File: src/rtl/sw_debounce_pkg.sv
// Shared board constants and types for the switch conditioning stage.
// The default sample period is derived from the board clock and debounce interval.
package sw_debounce_pkg;

  localparam int unsigned CLK_HZ           = 100_000_000;
  localparam int unsigned SW_WIDTH         = 16;
  localparam int unsigned DEBOUNCE_MS      = 1;
  localparam int unsigned TICK_DIV_DEFAULT = CLK_HZ / 1000 * DEBOUNCE_MS;
  localparam int unsigned STABLE_N_DEFAULT = 4;

  // Per-bit verdict taken every cycle from the sample history.
  typedef enum logic [1:0] {
    DecHold,
    DecRise,
    DecFall
  } dec_e;

  function automatic int unsigned cnt_width(input int unsigned div);
    return (div > 1) ? $clog2(div) : 1;
  endfunction

endpackage

File: src/rtl/sw_debounce_bit.sv
// One switch channel: two-flop synchroniser, tick-sampled history, and
// level/rise/fall decision. chg_next exposes the pending edge so the top can register change_o.
module sw_debounce_bit
  import sw_debounce_pkg::*;
#(
  parameter int unsigned STABLE_N = STABLE_N_DEFAULT
) (
  input  logic clk,
  input  logic rst,
  input  logic tick,
  input  logic sw_raw,
  output logic level,
  output logic rise,
  output logic fall,
  output logic chg_next
);

  logic                sync1_q, sync2_q;
  logic [STABLE_N-1:0] hist_q, hist_d;
  logic                level_q, level_d;
  logic                rise_q, rise_d;
  logic                fall_q, fall_d;
  dec_e                dec;

  always_comb begin
    hist_d = hist_q;
    if (tick) begin
      hist_d = {hist_q[STABLE_N-2:0], sync2_q};
    end
  end

  // A new level is accepted only when every retained sample agrees with it.
  always_comb begin
    dec = DecHold;
    if ((&hist_q) && !level_q) begin
      dec = DecRise;
    end else if (!(|hist_q) && level_q) begin
      dec = DecFall;
    end
  end

  always_comb begin
    level_d = level_q;
    rise_d  = 1'b0;
    fall_d  = 1'b0;
    unique case (dec)
      DecRise: begin
        level_d = 1'b1;
        rise_d  = 1'b1;
      end
      DecFall: begin
        level_d = 1'b0;
        fall_d  = 1'b1;
      end
      default: ;
    endcase
  end

  always_ff @(posedge clk) begin
    if (rst) begin
      sync1_q <= 1'b0;
      sync2_q <= 1'b0;
      hist_q  <= '0;
      level_q <= 1'b0;
      rise_q  <= 1'b0;
      fall_q  <= 1'b0;
    end else begin
      sync1_q <= sw_raw;
      sync2_q <= sync1_q;
      hist_q  <= hist_d;
      level_q <= level_d;
      rise_q  <= rise_d;
      fall_q  <= fall_d;
    end
  end

  assign level    = level_q;
  assign rise     = rise_q;
  assign fall     = fall_q;
  assign chg_next = rise_d | fall_d;

endmodule

File: src/rtl/sw_debounce.sv
// Switch conditioning top: shared sample-tick prescaler, WIDTH debounce channels,
// and a registered any-bit-changed strobe aligned with sw_o.
module sw_debounce
  import sw_debounce_pkg::*;
#(
  parameter int unsigned WIDTH    = SW_WIDTH,
  parameter int unsigned TICK_DIV = TICK_DIV_DEFAULT,
  parameter int unsigned STABLE_N = STABLE_N_DEFAULT
) (
  input  logic             clk_i,
  input  logic             rst_i,
  input  logic [WIDTH-1:0] sw_i,
  output logic [WIDTH-1:0] sw_o,
  output logic [WIDTH-1:0] rise_o,
  output logic [WIDTH-1:0] fall_o,
  output logic             change_o,
  output logic             tick_o
);

  localparam int unsigned     CntW   = cnt_width(TICK_DIV);
  localparam logic [CntW-1:0] CntMax = CntW'(TICK_DIV - 1);

  logic [CntW-1:0]  cnt_q, cnt_d;
  logic             tick_q, tick_d;
  logic             change_q, change_d;
  logic [WIDTH-1:0] chg_next;

  always_comb begin
    tick_d   = (cnt_q == CntMax);
    cnt_d    = tick_d ? '0 : cnt_q + CntW'(1);
    change_d = |chg_next;
  end

  always_ff @(posedge clk_i) begin
    if (rst_i) begin
      cnt_q    <= '0;
      tick_q   <= 1'b0;
      change_q <= 1'b0;
    end else begin
      cnt_q    <= cnt_d;
      tick_q   <= tick_d;
      change_q <= change_d;
    end
  end

  for (genvar i = 0; i < WIDTH; i++) begin : g_bit
    sw_debounce_bit #(
      .STABLE_N(STABLE_N)
    ) u_bit (
      .clk     (clk_i),
      .rst     (rst_i),
      .tick    (tick_q),
      .sw_raw  (sw_i[i]),
      .level   (sw_o[i]),
      .rise    (rise_o[i]),
      .fall    (fall_o[i]),
      .chg_next(chg_next[i])
    );
  end

  assign tick_o   = tick_q;
  assign change_o = change_q;

endmodule

File: config.mk
export PLATFORM = asap7
export DESIGN_NAME = sw_debounce
export DESIGN_NICKNAME = d
export VERILOG_FILES = /design/src/rtl/sw_debounce_pkg.sv /design/src/rtl/sw_debounce_bit.sv /design/src/rtl/sw_debounce.sv
export SDC_FILE = /design/constraint.sdc
export NUM_CORES = 1
export LEC_CHECK = 0
export ABC_AREA = 1
export BUFFER_PORTS_ARGS = -buffer_cell BUFx3_ASAP7_75t_R
export CORE_ASPECT_RATIO = 0.9
export CORE_MARGIN = 1.2
export CORE_UTILIZATION = 40
export CORNER = TC
export DETAILED_ROUTE_END_ITERATION = 10
export GPL_TIMING_DRIVEN = 0
export PLACE_DENSITY = 0.63
export SLEW_MARGIN = 20
export SYNTH_ARGS = -nofsm -noshare
export SYNTH_HDL_FRONTEND = slang
export SYNTH_SLANG_ARGS = --single-unit
File: constraint.sdc
# times in ps, capacitances in fF
create_clock -name clk_i -period 350 [get_ports clk_i]
set_input_delay 52.5 -clock clk_i [delete_from_list [all_inputs] [get_ports clk_i]]
set_output_delay 52.5 -clock clk_i [all_outputs]
set_load 5 [all_outputs]
# == Word-level counts from Yosys, hierarchy flattened ==
# Cells that the tools add are included.
# word_totals
ff_bits,163
in_bits,18
output_inout_bits,50
wordCells,343
# op_classes
n_addsub,1
eq_ne,33
mux,80
bitwise_logic,16
n_reduce_logical,114
# op_table
cell,count
2-to-1 mux 2 bit,32
AND reduction 4 bit,16
OR reduction 4 bit,16
== test 2 x 1 -> 1 bit (second input constant),16
== test 2 bit (second input constant),16
logical AND 1 bit,32
zero test 1 bit,32
2-to-1 mux 1 bit,32
case mux 1 bit (2 select lines),16
nonzero test 2 bit,16
adder 17 x 1 -> 17 bit (second input constant),1
== test 17 bit (second input constant),1
OR 1 bit,16
OR reduction 16 bit,1
OR reduction 2 bit,1

# == Depth between registers and ports, before layout ==
# Gate-level depths: netlist (run 1).
# logic_depth
depth_word,9
mapped_depth,7
depth_no_buf,7

# == Modules after synthesis ==
# From an unflattened synthesis (run 1), not the netlist that was laid out.
# unflattened
cells_unflattened,733
hier_area_um2,102.264
# by_module_without_submodules
module,n_inst,cells_each,area_per_inst_um2,seq_area_each_um2
sw_debounce_bit,16,38,5.336,2.624
sw_debounce,1,125,16.884,5.540

# == Worst setup path before layout (run 1) ==
# Ideal clock, no wire load.
# synth_timing
path_type,register to register
start,reg cnt_q[0]
end,reg cnt_q[16]
setup_time_ps,20.7
t_arrival_ps,224.6
required_ps,329.3
setup_slack_ps,104.6
stages_incl_launch_ff,8
path_buffers,1
synth_period_minus_slack_ps,245.4
cell_sequence,DFFHQNx1 -> NOR2x2 -> NAND2x2 -> NOR2x2 -> NAND2x1 -> OAI21x1 -> BUFx12f -> AOI21x1
# synth_via
elab_chain_len,2
word_cells_on_any_way,3
cone_classes,1 x add/sub; 1 x eq/ne; 1 x reduce/logical
# synth_lines
item,line,rtl
start: declaration,sw_debounce.sv:23,"logic [CntW-1:0] cnt_q, cnt_d;"
start signal: assignment,sw_debounce.sv:40,cnt_q <= cnt_d;
branches (longest 2 deep; another with adder 17 x 1 -> 17 bit),n/a,
# Parallel ways; which one is timed is not known.
# A chain may end at the register's enable or synchronous reset.

# == Worst setup path after layout (run 1) ==
# layout_timing
start,"reg tick_q, in the netlist tick_o"
end,out tick_o
# layout_lines
item,line,rtl
start: declaration,sw_debounce.sv:24,"logic tick_q, tick_d;"
start signal: assignment,sw_debounce.sv:41,tick_q <= tick_d;
end: declaration,sw_debounce.sv:17,output logic tick_o
# No word-level cell between the ends.

==> results by group, run 1 <==
Status
  – Status: complete, no violations

Placed design
  – Hpwl dp: 1.266 mm
  – PortBufs: 66
  – Area after DPL: 106.9 sq um
  – RD Place Congestion: 0.5320

Clocking
  – Cts bufs inserted: 17
  – Clock Sinks: 163
  – CTS Buffer Depth: 2
  – CTS resizes: 0
  – TritonCTS clock tree: built
  – Clock tree root driver cell: BUFx4
  – Htree depth: 4
  – Skew-Pair Late Insertion Delay: 84 ps
  – Worst-path clk slew: 15 ps

Floorplan
  – Die height: 17.25 um
  – # rows: 54
  – Die Wd: 18.90 um
  – Full die area: 325.9 sq um
  – Initial core utilization: 40.93%
  – Core box area: 239.3 sq um
  – Ports: 68

Timing
  – Period utilization: 78.97%
  – Fmax: 3.618 GHz
  – Slew margin rel.: 74.65%
  – Final hold viol count: 0
  – Unrepaired setup endpoints after global routing: no
  – Slew Viols, Final: 0
  – Final setup TNS: 0 ps
  – Min Tclk post-route: 276.4 ps
  – Skew final: 5.380 ps
  – # setup viols final: 0
  – Worst-margin pin slew: 81.13 ps

Hold path
  – Min-delay worst type: primary input to flip-flop

GRT
  – Total global routing overflow: 0
  – Total GRT Usage: 6.561%
  – First-pass GRT wire length: 2.762 mm
  – Vias in the first global route: 5745
  – Pin count of the biggest net entering global routing: 17

Layout
  – Commonest non-fill, non-tap cells in the layout: DFFHQNx1 (163), BUFx2 (106), AOI21x1 (103), NOR2x1 (94), AO21x1 (74)
  – Fraction of layout cells with a size suffix above 1: 33.53%
  – Most common cell after layout, fill and taps aside: DFFHQNx1
  – # fillers: 1175
  – Post-layout util: 47.93%
  – Ant diodes: 0
  – Nets: 846
  – P&R area growth vs syn: 17.12%
  – Fin area: 114.7 sq um

Critical path
  – Worst Path Required: 298 ps
  – Crit path launch type: flip-flop
  – Worst setup EP type: output port
  – Critical path fanouts, max: 10
  – CP arrival: 224 ps
  – Worst R2R Path Depth: 7
  – RR Startpoint: cnt_q[0]
  – CP startpoint: tick_o
  – Worst setup endpoint: tick_o
  – Reg-to-Reg End: cnt_q[1]
  – Critical path class: flip-flop to output port
  – Flop-to-flop setup slack: 92 ps

Synth
  – #FFs+latches synth: 163
  – Sequential area share after synthesis: 48.52%
  – Top-area cell type share of the netlist area: 48.52%
  – Ys Warns: 1
  – Synthesized cell area: 97.96 sq um
  – Post-synth net total: 734
  – Cell count after synthesis: 716
  – Synth area leader: DFFHQNx1
  – Largest cells by area after synthesis: DFFHQNx1 (49%), AOI21x1 (12%), NOR2x1 (8.4%)
  – Netlist cell types: 26
  – Mean post-synth cell area: 0.1368 sq um

Detailed routing
  – Pre-antenna DRT Iters: 3
  – M4 WL post-DR: 91 um
  – Final wirelength: 1.712 mm
  – Routed wire per std cell: 1.804 um
  – DRT M2 WL: 747 um
  – DR vias: 5865
  – Antenna-violating nets left: 0
  – DRC Markers: 0
  – Vias/cell: 6.180
  – M3 WL: 830 um
  – Initial DRC count: 79

Run
  – Max-cap viol count: 0

Pwr
  – Overall Power: 1.142 mW
  – Power density over the cells: 9951 nW/um^2
  – LEAKAGE: 110.0 nW
  – VDD IR-drop max: 0.005183 V
[synth_stat cells]
| cell type | number |
|---|---|
| AOI21x1 | 103 |
| BUFx3 | 2 |
| NAND2x2 | 1 |
| BUFx2 | 76 |
| BUFx12f | 1 |
| XOR2x2 | 5 |
| INVx1 | 63 |
| NAND3x2 | 1 |
| OR5x1 | 1 |
| NOR2x2 | 4 |
| AOI211x1 | 1 |
| AND3x1 | 8 |
| AO21x1 | 74 |
| AND2x2 | 59 |
| AND4x1 | 24 |
| DFFHQNx1 | 163 |
| NOR3x1 | 6 |
| XNOR2x2 | 1 |
| NOR3x2 | 3 |
| NAND3x1 | 2 |
| OAI21x1 | 2 |
| NAND2x1 | 13 |
| NOR2x1 | 94 |
| OR4x1 | 2 |
| OA21x2 | 4 |
| OR3x1 | 3 |
[final cells by class]
type                       instances  area, sq um  share of cell area [%]
clock buffer                      29        5.628                   4.905
multi-input combinational        411        41.70                   36.35
timing repair buffer              93        7.742                   6.748
inverter                          63        2.756                   2.402
sequential                       163        47.53                   41.43
tap                              108        3.149                   2.745
buffer                            79        5.978                   5.210
clock inverter                     3       0.2479                  0.2160
[layer usage]
metal  GRT usage (%)  share of wire, %  up-vias
M1                 -                 -     2500
M2             15.45                44     3131
M3             12.73                48      188
M4             1.958               5.3       46
M5             1.850               2.5        0
M6                 0                 0        0
M7                 0                 0        -
[kinds of logic after synthesis]
kind of cell / synth area share, %
AO/OA/AOI/OAI: 19.71
buffers and inverters: 8.915
AND/OR/NAND/NOR: 21.88
flip-flops: 48.52
XOR/XNOR: 0.9823
[critical path, stage by stage, from the launching register on]
cell	delay [ps]
DFFHQNx1	52
INVx1	14
BUFx2	37
BUFx3	33
[how the worst min path moves through the flow]
stage,cells past startpoint,startpoint,end
final,3,sw_i[8],g_bit[8].u_bit.sync1_q
after global routing,3,sw_i[2],g_bit[2].u_bit.sync1_q
after CTS,3,sw_i[7],g_bit[7].u_bit.sync1_q
after detailed placement,1,g_bit[2].u_bit.sync1_q,g_bit[2].u_bit.sync2_q
after global placement,1,g_bit[5].u_bit.sync1_q,g_bit[5].u_bit.sync2_q
after floorplan,1,g_bit[0].u_bit.sync1_q,g_bit[0].u_bit.sync2_q
[stage by stage]
| step | hold slack (ps) | std cells | worst slack, ps |
|---|---|---|---|
| floorplan | 48.86 | 716 | 104.6 |
| global placement | 49.14 | 890 | 90.10 |
| detailed placement | 49.20 | 890 | 85.24 |
| CTS | 0.4136 | 938 | 72.07 |
| global route | 0.05602 | 949 | 62.84 |
| finish | 5.287 | 949 | 73.61 |
[registers in the layout, summed over array words and instances (netlist names)]
| name | flops |
|---|---|
| g_bit.u_bit.hist_q | 64 |
| cnt_q | 17 |
| g_bit.u_bit.fall | 16 |
| g_bit.u_bit.level | 16 |
| g_bit.u_bit.rise | 16 |
| g_bit.u_bit.sync1_q | 16 |
| g_bit.u_bit.sync2_q | 16 |
| change_o | 1 |
| tick_o | 1 |
[what timing repair did]
item                                   CTS  global route
endpoints found under the hold margin   16            11
hold buffers                            16            11
setup buffers                            0             0
[report_power, final]
group          internal (mW)  switching (mW)
Combinational         0.0224          0.0231
Clock                  0.331           0.204
Sequential             0.557         0.00268
Total                  0.911           0.230
(Power assumes the default switching activity.)
==> run 2, diff against run 1 <==
--- a/config.mk
+++ b/config.mk
@@ -13,7 +13,7 @@
 export CORNER = TC
 export DETAILED_ROUTE_END_ITERATION = 10
 export GPL_TIMING_DRIVEN = 0
-export PLACE_DENSITY = 0.63
+export PLACE_DENSITY = 0.65
 export SLEW_MARGIN = 20
 export SYNTH_ARGS = -nofsm -noshare
 export SYNTH_HDL_FRONTEND = slang
==> constraint.sdc (replaced) <==
# times in ps, capacitances in fF
create_clock -name clk_i -period 250 [get_ports clk_i]
set_input_delay 37.5 -clock clk_i [delete_from_list [all_inputs] [get_ports clk_i]]
set_output_delay 37.5 -clock clk_i [all_outputs]
set_load 5 [all_outputs]
==> run 2 against run 1 <==
Global-route usage decreased by 0.24 points. Design area is 2.5% higher. Critical endpoint is now sw_o[3]. Clock power up 30%. Sequential share of layout area decreased by 1.0 points. Sequential cell count did not move. Combinational power is 46% higher. Largest cell class unchanged. Total power rose by 36%. Clock skew decreased by 0.29 ps. Count of clock-buffer cells in the layout down 2. Utilization is 1.2 points higher. Sequential power up 40%.
==> results by group, run 2 (synthesized netlist as in run 1, its figures left out) <==
Status
  – Status: complete, no violations

Timing
  – Slew margin rel.: 75.75% (+1.1 points)
  – Worst-margin pin slew: 77.61 ps (-3.514 ps)
  – Unrepaired setup endpoints after global routing: no
  – Final setup TNS: 0 ps (unchanged)
  – # setup viols final: 0 (unchanged)
  – Slew Viols, Final: 0 (unchanged)
  – Final worst slack: 8.746 ps (-64.86 ps)
  – Fmax: 4.145 GHz
  – Skew final: 5.093 ps (-0.2870 ps)
  – Final hold viol count: 0 (unchanged)
  – Min Tclk post-route: 241.3 ps
  – Period utilization: 96.50%
  – Worst hold slack: 4.958 ps (-0.3291 ps)

Pwr
  – Combinational share of power: 4.3% (+0.3 points)
  – Net Sw Frac: 20.87% (+0.71 points)
  – Share of total power in the clock network: 45.0% (-1.9 points)
  – Seq pwr share: 50.7% (+1.6 points)
  – Power Internal: 1.225 mW (+34%)
  – VDD IR-drop max: 0.006433 V (+24%)
  – P_sw: 0.3232 mW (+40%)
  – Overall Power: 1.548 mW (+36%)
  – Power density over the cells: 13160 nW/um^2 (+32%)
  – LEAKAGE: 116.6 nW (+6.1%)

Critical path
  – Worst Path Required: 213 ps (-85 ps)
  – Critical path class: flip-flop to output port
  – Critical path fanouts, max: 3 (-7)
  – CP arrival: 204 ps (-20 ps)
  – CP max-delay cell: DFFHQNx1
  – Family with the most delay on the worst path: flip-flops
  – Worst setup EP type: output port
  – Worst path max stage delay: 63 ps (+11 ps)
  – CP bufs+invs: 3 (unchanged)
  – Crit path cell chain: INVx2 -> BUFx2 -> BUFx3
  – Flop-to-flop setup slack: 14 ps (-78 ps)
  – Crit path launch type: flip-flop

Layout
  – Final std cells w/o fill: 982 (+3.5%)
  – Top Registers: g_bit.u_bit.hist_q x64, cnt_q x17
  – Commonest non-fill, non-tap cells in the layout: DFFHQNx1 (163), BUFx2 (109), AOI21x1 (103), BUFx3 (93), NOR2x1 (93)
  – # fillers: 1228 (+4.5%)
  – P&R area growth vs syn: 20.08%
  – Max FFs per register: 64 (unchanged)
  – Fraction of layout cells with a size suffix above 1: 37.99% (+4.5 points)
  – Post-layout util: 49.15% (+1.2 points)
  – Top reg by flops: g_bit.u_bit.hist_q
  – Ant diodes: 0 (unchanged)
  – Nets: 879 (+3.9%)
  – Fin area: 117.6 sq um (+2.5%)
  – Most common cell after layout, fill and taps aside: DFFHQNx1

Placed design
  – Post-place setup slack: -13.72 ps (-98.96 ps)
  – PortBufs: 66 (unchanged)
  – RD Place Congestion: 0.5213 (-2.0%)
  – Area after DPL: 106.9 sq um (unchanged)
  – Placed insts: 890 (unchanged)
  – Hpwl dp: 1.188 mm (-6.2%)

Hold path
  – Min-delay worst type: primary input to flip-flop

Floorplan
  – Die height: 17.25 um (unchanged)
  – Initial core utilization: 40.93% (unchanged)
  – Full die area: 325.9 sq um (unchanged)
  – Core box area: 239.3 sq um (unchanged)
  – Die Wd: 18.90 um (unchanged)
  – Ports: 68 (unchanged)
  – # rows: 54 (unchanged)

Clocking
  – Clock tree root driver cell: BUFx4
  – Clock Sinks: 163 (unchanged)
  – Htree depth: 4 (unchanged)
  – Worst-path clk slew: 16 ps (about the same)
  – CTS Buffer Depth: 2 (unchanged)
  – Skew-Pair Late Insertion Delay: 85 ps (about the same)
  – TritonCTS clock tree: built
  – Cts bufs inserted: 17 (unchanged)

GRT
  – Total global routing overflow: 0 (unchanged)
  – First-pass GRT wire length: 2.664 mm (-3.5%)
  – Vias in the first global route: 5533 (-3.7%)
  – Total GRT Usage: 6.322% (-0.24 points)
  – Pin count of the biggest net entering global routing: 17 (unchanged)

Detailed routing
  – Antenna-violating nets left: 0 (unchanged)
  – Final wirelength: 1.672 mm (-2.3%)
  – DRC Markers: 0 (unchanged)
  – Initial DRC count: 111 (+41%)
  – DR vias: 5967 (+1.7%)
  – Routed wire per std cell: 1.703 um (-5.6%)
  – Pre-antenna DRT Iters: 2 (-1)
  – Vias/cell: 6.076 (-1.7%)

Run
  – Max-cap viol count: 0 (unchanged)
run 2: cell types whose count changed in the layout (fill, tap and decap cells not counted), moves of 2 or more:
cell,delta
BUFx6f,+4
BUFx3,+25
BUFx2,+3
INVx1,-16
INVx2,+16
INVx3,+2
run 2: worst paths after layout:
kind	startpoint	end	cells past startpoint
worst min register to register	g_bit[0].u_bit.sync1_q	g_bit[0].u_bit.sync2_q	1
worst max-delay path	g_bit[3].u_bit.level	sw_o[3]	3
worst max register to register	cnt_q[0]	cnt_q[5]	7
worst min-delay path	sw_i[7]	g_bit[7].u_bit.sync1_q	4
run 2: power groups by stage:
stage                     clock [mW]  combinational, mW  sequential [mW]
after CTS                      0.704             0.0669            0.785
after global routing           0.730             0.0699            0.783
after detailed placement           0             0.0570            0.809
final                          0.697             0.0666            0.784
after global placement             0             0.0568            0.809
after floorplan                    0             0.0445            0.809
run 2: area by class of cell:
class,instances,area (sq um),share of cell area [%]
flip-flops and latches,163,47.53,40.41
clock inverters,5,0.3937,0.3347
multi-input cells,411,41.76,35.50
plain buffers,78,5.992,5.094
well taps,108,3.149,2.677
inverters,63,2.989,2.541
clock buffers,27,4.986,4.239
repair buffers,127,10.83,9.209
run 2: worst min-delay path, stage by stage:
cell	delay (ps)
BUFx2	15
BUFx3	16
BUFx2	17
AND2x2	19
run 2: routing by layer:
| layer | up-vias | routed length, um | track usage, % |
|---|---|---|---|
| M1 | 2566 | - | - |
| M2 | 3166 | 793 | 15.93 |
| M3 | 190 | 736 | 11.23 |
| M4 | 45 | 109 | 2.382 |
| M5 | 0 | 33 | 1.446 |
| M6 | 0 | 0 | 0 |
| M7 | - | 0 | 0 |
run 2: timing repair:
item	in CTS	in global routing
endpoints found under the setup margin	28	21
setup buffers	14	14
hold endpoints to repair	18	0
pin swaps	1	1
gates resized for setup	12	14
hold buffers	33	0
